File: src/rtl/ncl_count_sampler.sv
// Clocked sampler for the dual-rail sum digits of an NCL counter ring: synchronises each digit,
// acknowledges it, assembles one binary word per wavefront and checks the count sequence.
module ncl_count_sampler #(
  parameter int DIGITS      = 32,
  parameter int SYNC_STAGES = 2
) (
  input  logic                  clk,
  input  logic                  init,
  input  logic [2*DIGITS-1:0]   sum,
  output logic [DIGITS-1:0]     sumcomp,
  output logic [DIGITS-1:0]     count,
  output logic                  count_valid,
  input  logic                  count_ready,
  output logic                  err_illegal,
  output logic                  err_nonmono,
  output logic [15:0]           words
);

  typedef enum logic [1:0] {ST_IDLE, ST_HOLD, ST_DRAIN} state_t;

  logic [2*DIGITS-1:0] sync_reg [SYNC_STAGES];
  logic [2*DIGITS-1:0] rails;
  state_t              state_reg [DIGITS];
  logic [DIGITS-1:0]   latched_reg;
  logic [DIGITS-1:0]   sumcomp_reg;
  logic [DIGITS-1:0]   count_reg;
  logic [DIGITS-1:0]   prev_reg;
  logic                count_valid_reg;
  logic                err_illegal_reg;
  logic                err_nonmono_reg;
  logic                first_reg;
  logic [15:0]         words_reg;

  logic [DIGITS-1:0]   is_hold;
  logic [DIGITS-1:0]   is_null;
  logic [DIGITS-1:0]   is_data;
  logic [DIGITS-1:0]   is_ill_idle;
  logic                emit;
  logic [DIGITS-1:0]   prev_plus_one;

  always_ff @(posedge clk) begin
    if (init) begin
      for (int i = 0; i < SYNC_STAGES; i++) sync_reg[i] <= '0;
    end else begin
      sync_reg[0] <= sum;
      for (int i = 1; i < SYNC_STAGES; i++) sync_reg[i] <= sync_reg[i-1];
    end
  end

  assign rails = sync_reg[SYNC_STAGES-1];

  generate
    for (genvar gi = 0; gi < DIGITS; gi++) begin : g_decode
      assign is_null[gi]     = (rails[2*gi+1 -: 2] == 2'b00);
      assign is_data[gi]     = ^rails[2*gi+1 -: 2];
      assign is_ill_idle[gi] = (&rails[2*gi+1 -: 2]) && (state_reg[gi] == ST_IDLE);
      assign is_hold[gi]     = (state_reg[gi] == ST_HOLD);
    end
  endgenerate

  // A word can only leave when every digit holds a value and the output slot frees up this cycle.
  assign emit          = (&is_hold) && (!count_valid_reg || count_ready);
  assign prev_plus_one = prev_reg + {{(DIGITS-1){1'b0}}, 1'b1};

  always_ff @(posedge clk) begin
    if (init) begin
      for (int k = 0; k < DIGITS; k++) state_reg[k] <= ST_IDLE;
      sumcomp_reg <= '0;
      latched_reg <= '0;
    end else begin
      for (int k = 0; k < DIGITS; k++) begin
        case (state_reg[k])
          ST_IDLE: begin
            if (is_data[k]) begin
              state_reg[k]   <= ST_HOLD;
              latched_reg[k] <= rails[2*k+1];
              sumcomp_reg[k] <= 1'b1;
            end
          end
          ST_HOLD: begin
            if (emit) state_reg[k] <= ST_DRAIN;
          end
          ST_DRAIN: begin
            if (is_null[k]) begin
              state_reg[k]   <= ST_IDLE;
              sumcomp_reg[k] <= 1'b0;
            end
          end
          default: begin
            state_reg[k]   <= ST_IDLE;
            sumcomp_reg[k] <= 1'b0;
          end
        endcase
      end
    end
  end

  always_ff @(posedge clk) begin
    if (init) begin
      count_reg       <= '0;
      count_valid_reg <= 1'b0;
      words_reg       <= '0;
      err_illegal_reg <= 1'b0;
      err_nonmono_reg <= 1'b0;
      prev_reg        <= '0;
      first_reg       <= 1'b1;
    end else begin
      if (|is_ill_idle) err_illegal_reg <= 1'b1;
      if (emit) begin
        count_reg       <= latched_reg;
        count_valid_reg <= 1'b1;
        words_reg       <= words_reg + 16'd1;
        prev_reg        <= latched_reg;
        first_reg       <= 1'b0;
        // The first word after init has no predecessor to compare against.
        if (!first_reg && (latched_reg != prev_plus_one)) err_nonmono_reg <= 1'b1;
      end else if (count_ready) begin
        count_valid_reg <= 1'b0;
      end
    end
  end

  assign sumcomp     = sumcomp_reg;
  assign count       = count_reg;
  assign count_valid = count_valid_reg;
  assign err_illegal = err_illegal_reg;
  assign err_nonmono = err_nonmono_reg;
  assign words       = words_reg;

endmodule
File: config.mk
export PLATFORM = asap7
export DESIGN_NAME = ncl_count_sampler
export DESIGN_NICKNAME = d
export VERILOG_FILES = /design/src/rtl/ncl_count_sampler.sv
export SDC_FILE = /design/constraint.sdc
export NUM_CORES = 1
export LEC_CHECK = 0
export BUFFER_PORTS_ARGS = -buffer_cell BUFx2_ASAP7_75t_R
export CAP_MARGIN = 10
export CORE_MARGIN = 1
export CORE_UTILIZATION = 35
export CORNER = BC
export DETAILED_ROUTE_END_ITERATION = 6
export PLACE_DENSITY = 0.61
export SKIP_CTS_REPAIR_TIMING = 1
export SLEW_MARGIN = 25
export SYNTH_ARGS = -nofsm -noshare
export SYNTH_HDL_FRONTEND = slang
export SYNTH_SLANG_ARGS = --single-unit
File: constraint.sdc
# times in ps, capacitances in fF
create_clock -name clk -period 270 [get_ports clk]
set_input_delay 13.5 -clock clk [delete_from_list [all_inputs] [get_ports clk]]
set_output_delay 13.5 -clock clk [all_outputs]
set_load 1 [all_outputs]
==> flow_summary.ini, run 1 <==
[clock_tree]
clkLatencyLatePin_ps = 69
root_buffer = BUFx8
cts_buffer_depth = 3
cts_buffers = 17
clk_pin_slew_ps = 17
cts_sinks = 308
cts_max_level = 1
cts_tree = built

[worst_setup_path]
crit_type = reg -> reg
timing.rr.end = prev_reg[0]
regToRegSetupSlack_ps = -8
setup.worst_path.end = prev_reg[0]
cp-startpoint = state_reg[1][24]
critPathRequiredTime_ps = 328
reg2reg_from = state_reg[1][24]
worst_setup_path_start_kind = register
cp.arrival_ps = 336
critPathCaptureType = register
cp_max_fo = 19
r2r_cells = 8

[floorplan]
num_rows = 86
coreArea_um2 = 544.2
start_util = 0.3555
die_y_um = 25.51
fp.dieW_um = 25.51
io_pins = 150
die-area_um2 = 650.7

[final_layout]
drive_above_1_share = 0.4882
final_cell_mix = 413 x BUFx2, 306 x DFFHQNx1, 182 x INVx1
diodes = 0
fin_cells = 2083
largest_reg_flops = 128
areaGrowthSynthToFinish_pct = 25.07
nets = 1967
layout_commonest_cell = BUFx2

[logic_synthesis]
synthArstFlopShare = 0
syn-instance-count = 1413
ys_ff_latch = 308
syn_area_um2 = 193.4
yosys_warnings = 1
syn_area_per_cell_um2 = 0.1369
syn_nets = 1480
yosysSeqAreaShare = 0.4643
synth_ff_type = DFFHQNx1
ys_types = 36

[grt]
overflow = 0
grt_most_used_layer = M2
grt_use_total = 0.07687
gr-usage-m2 = 0.1847
grt_pass1_wl_um = 6305
grtUsagem3 = 0.1529
grt_pass1_vias = 11650
grt_util_m4 = 0.01827
grt_max_degree = 75

[pwr]
power_density_nw_per_um2 = 15010
power_mw = 3.631
p_leak_nw = 162.2
vdd_drop_max_mv = 5.575

[detailed_routing]
m2_length_um = 1825
vias = 13840
wl_um = 4417
drt-pass1-iter-count = 4
avgRoutedWirePerCell_um = 2.120
drtIter0Drc = 365
wl_m4_um = 304
via_per_inst = 6.644
drtAntennaViolNets = 0
drc = 0
routed-wl-m3_um = 2138

[timing]
hold_viol = 0
finalWorstSetupSlack_ps = -8.381
maxSlewHeadroom = 0.5313
tightest_slew_ps = 150.0
setup_viol = 47
whs_ps = 2.997
fin_crit_ps = 278.4
fin_crit_sh = 1.031
clock_skew_ps = 8.836
rsz0062_at_grt = yes
slew_viol_final = 0
timing.fmax_ghz = 3.592

[placement]
dpl.hpwl_um = 3314
port_buffers = 149
dp_cells = 1785
place_congestion = 0.5715

[run_status]
outcome = complete, but fails checks
violations = negative setup slack

[flow_run]
maxCapViolCount = 0

[hold_path]
hp-class = in -> reg
-- worst min-delay path by stage --
| stage | start | endpoint | cells past startpoint |
|---|---|---|---|
| floorplan | sum[0] | sync_reg[0][0] | 1 |
| global placement | sum[6] | sync_reg[0][6] | 2 |
| detailed placement | sum[37] | sync_reg[0][37] | 2 |
| CTS | sum[36] | sync_reg[0][36] | 2 |
| global route | sum[39] | sync_reg[0][39] | 6 |
| finish | sum[39] | sync_reg[0][39] | 6 |
-- worst max-delay path, cell delays in order, from the launching register on --
cell and delay, ps:
DFFHQNx1 44, OR4x1 28, OR5x1 31, OR4x1 29, OR5x2 45, BUFx6f 23, BUFx6f 24, NAND2x1 9
OA211x2 20
-- per-layer routing --
layer / vias up / share of wire
M7: - / 0
M6: 0 / 0
M5: 0 / 0.034
M4: 133 / 0.069
M3: 610 / 0.48
M2: 7412 / 0.41
M1: 5684 / -
-- stage by stage --
| stage | setup slack, ps | area [um^2] | util | TNS, ps |
|---|---|---|---|---|
| 3_5_place_dp | -10.76 | 215.2 | 0.3955 | -332.1 |
| 6_report | -8.381 | 241.9 | 0.4446 | -209.2 |
| 5_1_grt | -15.87 | 241.9 | 0.4446 | -601.0 |
| 4_1_cts | -11.14 | 222.2 | 0.4083 | -221.2 |
| 2_1_floorplan | -7.047 | 193.6 | - | -7.047 |
| 3_3_place_gp | -8.869 | 215.2 | 0.3955 | -195.0 |
-- synth_stat cells, types with 17 or more instances --
master | number | area share
OA211x2 | 79 | 0.048
BUFx2 | 48 | 0.018
AO21x1 | 61 | 0.028
NOR2x1 | 106 | 0.048
AO22x1 | 32 | 0.022
INVx1 | 183 | 0.041
AND2x2 | 127 | 0.057
XNOR2x2 | 29 | 0.024
OR3x1 | 35 | 0.016
AOI21x1 | 36 | 0.022
XOR2x2 | 48 | 0.040
OAI22x1 | 17 | 0.013
AND3x1 | 44 | 0.020
OA21x2 | 62 | 0.033
OR4x1 | 31 | 0.016
DFFHQNx1 | 308 | 0.46
NAND2x1 | 80 | 0.036
-- cells by family after synthesis --
| family | Yosys count | synth area share |
|---|---|---|
| and+or+nand+nor | 471 | 0.2208 |
| AOI/OAI and AO/OA | 314 | 0.1827 |
| DFF | 308 | 0.4643 |
| buffers and inverters | 238 | 0.06384 |
| xor gates and xnor gates | 82 | 0.06836 |
-- power breakdown --
part | total (mW) | internal, mW | switching, mW
logic | 0.525 | 0.319 | 0.206
clock network | 1.21 | 0.577 | 0.637
registers | 1.89 | 1.81 | 0.0810
total | 3.63 | 2.71 | 0.924
-- layout make-up --
| type | instances | area (um^2) |
|---|---|---|
| timing repair buffer | 523 | 40.74 |
| fill | 2553 | 302.2 |
| multi-input combinational | 867 | 91.36 |
| clock buffer | 20 | 5.322 |
| tap | 172 | 5.016 |
| inverter | 183 | 8.034 |
| sequential | 308 | 89.84 |
| clock inverter | 10 | 1.633 |
(Power assumes the default switching activity.)
==> run 2, diff against run 1 <==
--- a/config.mk
+++ b/config.mk
@@ -6,11 +6,12 @@
 export NUM_CORES = 1
 export LEC_CHECK = 0
 export BUFFER_PORTS_ARGS = -buffer_cell BUFx2_ASAP7_75t_R
-export CAP_MARGIN = 10
+export CORE_ASPECT_RATIO = 0.5
 export CORE_MARGIN = 1
 export CORE_UTILIZATION = 35
 export CORNER = BC
 export DETAILED_ROUTE_END_ITERATION = 6
+export MAX_ROUTING_LAYER = M5
 export PLACE_DENSITY = 0.61
 export SKIP_CTS_REPAIR_TIMING = 1
 export SLEW_MARGIN = 25
==> run 2 against run 1 <==
The flow still finishes with violations (negative setup slack). Critical path depth rose by 2. Clock power up 15%. Final area rose by 2.2%. Maximum frequency decreased by 5.4%. Critical endpoint is now words[4]. Highest routed layer unchanged.
==> flow_summary.ini, run 2 (synthesis gave the netlist of run 1 again) <==
[run_status]
outcome = complete, but fails checks
violations = negative setup slack

[hold_path]
holdPathStages = 6
hold_end = sync_reg[0][33]
hp-class = in -> reg
min_from = sum[33]

[worst_setup_path]
crit_type = reg -> reg
crit_path_cell_trace = INVx1 -> OR4x1 -> OR5x1 -> OR4x1 -> OR5x2 -> BUFx6f -> OR4x1 -> BUFx6f -> OAI21x1 -> OA211x2
cp_max_fo = 10
critPathCaptureType = register
slowest_stage = OR5x2
critPathRequiredTime_ps = 326
regToRegSetupSlack_ps = -24
timing.rr.end = words[4]
worst_setup_path_start_kind = register
cp_common_cell = OR4x1
cp_slowest_stage_delay_ps = 42
cp.arrival_ps = 350
reg2reg_from = state_reg[0][31]
r2r_cells = 10

[detailed_routing]
via_per_inst = 6.709
drtIter0Drc = 315
drtAntennaViolNets = 0
wl_m4_um = 299
avgRoutedWirePerCell_um = 2.134
wl_um = 4464
drt-pass1-iter-count = 4
m2_length_um = 1895
drc = 0
vias = 14040
routed-wl-m3_um = 2117

[placement]
place_area_um2 = 214.5
pre_cts_slack_ps = -19.03
port_buffers = 149
place_congestion = 0.6620
dpl.hpwl_um = 3232

[floorplan]
coreArea_um2 = 547.0
io_pins = 150
die_y_um = 18.62
num_rows = 61
start_util = 0.3537
die-area_um2 = 656.4
fp.dieW_um = 35.25

[timing]
maxSlewHeadroom = 0.6235
timing.fmax_ghz = 3.399
fin_crit_sh = 1.090
rsz0062_at_grt = yes
slew_viol_final = 0
clock_skew_ps = 9.027
tightest_slew_ps = 120.5
setup_viol = 80
finalWorstSetupSlack_ps = -24.19
hold_viol = 0
fin_crit_ps = 294.2

[final_layout]
largest_reg_flops = 128
final_cell_mix = 427 x BUFx2, 306 x DFFHQNx1, 182 x INVx1
postLayoutCoreUtil = 0.4521
fillers = 2610
layout_commonest_cell = BUFx2
design_area_um2 = 247.3
areaGrowthSynthToFinish_pct = 27.82
nets = 1995
diodes = 0
drive_above_1_share = 0.5023

[pwr]
switching_share = 0.2463
power_frac_clock = 0.364
p_leak_nw = 171.7
vdd_drop_max_mv = 7.392
combinationalPowerShare = 0.141
cellInternalPower_mw = 2.876
power_density_nw_per_um2 = 15430
power.net_switching_uw = 940.1
pwr-share-seq = 0.495
power_mw = 3.816

[grt]
overflow = 0
grt_pass1_wl_um = 6266
grt_pass1_vias = 11670
grt_max_degree = 99
grt_use_total = 0.09845

[clock_tree]
cts_buffer_depth = 3
cts_buffers = 17
root_buffer = BUFx8
clkLatencyLatePin_ps = 69
cts_max_level = 1
cts_sinks = 308
clk_pin_slew_ps = 15
cts_tree = built

[flow_run]
maxCapViolCount = 0
-- run 2: cell types whose count changed in the layout (fill, tap and decap cells not counted), moves of 2 or more --
cell,delta
BUFx16f,+2
CKINVDCx5p33,-2
INVx3,-3
BUFx12,+3
BUFx2,+14
NAND2x2,+13
NAND2x1,-13
BUFx24,+2
BUFx12f,+9
-- run 2: stage by stage --
step / cells / hold WS, ps / TNS [ps]
3_5_place_dp: 1767 / 27.31 / -492.6
5_1_grt: 2092 / 0.4240 / -1089
3_3_place_gp: 1767 / 27.23 / -448.4
4_1_cts: 1797 / -48.24 / -691.6
2_1_floorplan: 1413 / 15.65 / -7.047
6_report: 2092 / 2.419 / -721.9
-- run 2: metal layers --
layer,share of wire,track usage,up-vias
M6,0,-,0
M3,0.47,0.1435,583
M2,0.42,0.1902,7546
M4,0.067,0.01965,170
M7,0,-,-
M5,0.034,0.01605,0
M1,-,-,5737
-- run 2: layout make-up --
cell class | instances | area, um^2 | area share
Clock buffer | 24 | 6.823 | 0.02760
Clock inverter | 6 | 0.9477 | 0.003833
Inverter | 183 | 8.034 | 0.03249
Multi-Input combinational cell | 867 | 92.12 | 0.3725
Sequential cell | 308 | 89.84 | 0.3633
Tap cell | 153 | 4.461 | 0.01804
Timing Repair Buffer | 551 | 45.04 | 0.1821
-- run 2: worst max path at each step --
stage | startpoint | to | slack (ps)
3_5_place_dp | state_reg[0][31] | prev_reg[7] | -19
4_1_cts | state_reg[0][31] | prev_reg[7] | -21
2_1_floorplan | prev_reg[0] | err_nonmono | -7
3_3_place_gp | state_reg[0][31] | prev_reg[2] | -16
5_1_grt | state_reg[0][31] | words[15] | -29
6_report | state_reg[0][31] | words[4] | -24
-- run 2: power by group through the flow --
stage | sequential (mW) | clock, mW | combinational [mW]
after floorplan | 1.94 | 0 | 0.340
after global placement | 1.95 | 0 | 0.445
after detailed placement | 1.95 | 0 | 0.446
after CTS | 1.89 | 1.40 | 0.447
after global routing | 1.89 | 1.45 | 0.561
final | 1.89 | 1.39 | 0.537
-- run 2: worst max-delay path: cells and delay by family, from the launching register on --
family                 cells  cell delay, ps
buffers and inverters      3              45
AND/OR/NAND/NOR            5             162
flip-flops                 1              40
AO/OA/AOI/OAI              2              29
==> run 3, diff against run 2 <==
--- a/config.mk
+++ b/config.mk
@@ -5,6 +5,7 @@
 export SDC_FILE = /design/constraint.sdc
 export NUM_CORES = 1
 export LEC_CHECK = 0
+export ABC_CLOCK_PERIOD_IN_PS = 270
 export BUFFER_PORTS_ARGS = -buffer_cell BUFx2_ASAP7_75t_R
 export CORE_ASPECT_RATIO = 0.5
 export CORE_MARGIN = 1
@@ -13,6 +14,7 @@
 export DETAILED_ROUTE_END_ITERATION = 6
 export MAX_ROUTING_LAYER = M5
 export PLACE_DENSITY = 0.61
+export SETUP_SLACK_MARGIN = 50.0
 export SKIP_CTS_REPAIR_TIMING = 1
 export SLEW_MARGIN = 25
 export SYNTH_ARGS = -nofsm -noshare
==> run 3 against run 2 <==
The run still ends with negative setup slack unresolved. Clock power fell by 12%. Sequential share of layout area rose by 0.61 points. Non-clock buffer count fell by 24. First-iteration DRC count rose by 0.63%. Final area fell by 1.6%. Worst hold slack got worse by 0.33 ps. Critical path depth fell by 1. Flip-flop and latch count did not move. Die area did not move. Via count fell by 0.24%. Count of clock-buffer cells in the layout did not move. Sequential power barely moved. Critical endpoint is now prev_reg[4].
==> flow_summary.ini, run 3 (synthesis gave the netlist of run 1 again) <==
[flow_run]
maxCapViolCount = 0

[final_layout]
postLayoutCoreUtil = 0.4446
areaGrowthSynthToFinish_pct = 25.72
ff_latch_area_um2 = 89.84
layout_commonest_cell = BUFx2
multi_input_comb_area_um2 = 92.96
diodes = 0
largest_reg_flops = 128
fin_cells = 2064
final_cell_mix = 414 x BUFx2, 306 x DFFHQNx1, 181 x INVx1
drive_above_1_share = 0.5024
nets = 1970
fillers = 2607
design_area_um2 = 243.2

[detailed_routing]
avgRoutedWirePerCell_um = 2.191
vias = 14000
drtIter0Drc = 317
drtAntennaViolNets = 0
drt-pass1-iter-count = 4
via_per_inst = 6.784
wl_um = 4522
drc = 0

[worst_setup_path]
worst_setup_path_start_kind = register
reg2reg_from = state_reg[0][27]
crit_type = reg -> reg
crit_path_cell_trace = INVx1 -> OR4x1 -> OR5x1 -> OR4x1 -> OR5x2 -> BUFx6f -> BUFx12f -> NAND2x2 -> OA211x2
critPathRequiredTime_ps = 326
cp_slowest_stage_delay_ps = 44
slowest_stage = OR5x2
cp-startpoint = state_reg[0][27]
cp.arrival_ps = 331
critPathTopFamily = simple AND/OR/NAND/NOR gates
cp_max_fo = 22
cp_common_cell = OR4x1
critPathBufInv = 3
critPathCaptureType = register

[timing]
clock_skew_ps = 8.105
fin_crit_ps = 275.2
slew_viol_final = 0
hold_viol = 0
maxSlewHeadroom = 0.5732
tns_ps = -55.53
finalWorstSetupSlack_ps = -5.182
fin_crit_sh = 1.019
setup_viol = 26
rsz0062_at_grt = yes
tightest_slew_ps = 136.6
timing.fmax_ghz = 3.634

[clock_tree]
cts_buffer_depth = 3
cts_tree = built
clk_pin_slew_ps = 20
cts_max_level = 1
clkLatencyLatePin_ps = 68
root_buffer = BUFx8
cts_buffers = 16
cts_sinks = 308

[placement]
port_buffers = 149
place_congestion = 0.6145
place_area_um2 = 216.0
pre_cts_slack_ps = -3.076
dpl.hpwl_um = 3355
dp_cells = 1766

[run_status]
violations = negative setup slack
outcome = complete, but fails checks

[grt]
grt_use_total = 0.1006
overflow = 0
grt_pass1_wl_um = 6367
grt_max_degree = 49
grt_pass1_vias = 11520

[floorplan]
num_rows = 61
die-area_um2 = 656.4
fp.dieW_um = 35.25
start_util = 0.3537
coreArea_um2 = 547.0
die_y_um = 18.62
io_pins = 150

[pwr]
p_leak_nw = 166.7
vdd_drop_max_mv = 8.183
power_density_nw_per_um2 = 14930

[hold_path]
min_from = sum[35]
hp-class = in -> reg
[run 3: stage by stage]
stage          total power [mW]  hold WS, ps
5_1_grt                   3.710       0.4192
6_report                  3.631        2.085
3_3_place_gp              2.383        27.26
2_1_floorplan             2.280        15.65
4_1_cts                   3.559       -45.29
3_5_place_dp              2.383        27.34
[run 3: path summary, 6_finish.rpt]
kind,to,slack [ps],cells after the start
hold reg to reg,sync_reg[0][77],27,1
hold / removal,sync_reg[0][35],2,6
setup / recovery,prev_reg[4],-5,9
setup reg to reg,prev_reg[4],-5,9
[run 3: layer usage]
| layer | global-route usage | wire length [um] | up-vias | share of wire |
|---|---|---|---|---|
| M1 | - | - | 5685 | - |
| M3 | 0.1485 | 2150 | 583 | 0.48 |
| M5 | 0.01418 | 146 | 0 | 0.032 |
| M4 | 0.01784 | 277 | 163 | 0.061 |
| M7 | - | 0 | - | 0 |
| M2 | 0.1961 | 1948 | 7571 | 0.43 |
| M6 | - | 0 | 0 | 0 |
[run 3: worst reg2reg max path: stages (launching register included)]
cell and delay, ps:
DFFHQNx1 40, INVx1 10, OR4x1 26, OR5x1 32, OR4x1 24, OR5x2 44, BUFx6f 22, BUFx12f 24
NAND2x2 23, OA211x2 20
[run 3: final cells by class]
type | count | area share
multi-input combinational | 867 | 0.3823
sequential | 308 | 0.3694
timing repair buffer | 527 | 0.1713
inverter | 183 | 0.03309
clock buffer | 24 | 0.02488
tap | 153 | 0.01835
clock inverter | 2 | 0.0007194
[run 3: power by group]
group	switching (mW)	total [mW]	internal, mW	leakage [nW]
clock network	0.593	1.22	0.626	6.06
logic	0.206	0.518	0.312	111
registers	0.0831	1.89	1.81	50.1
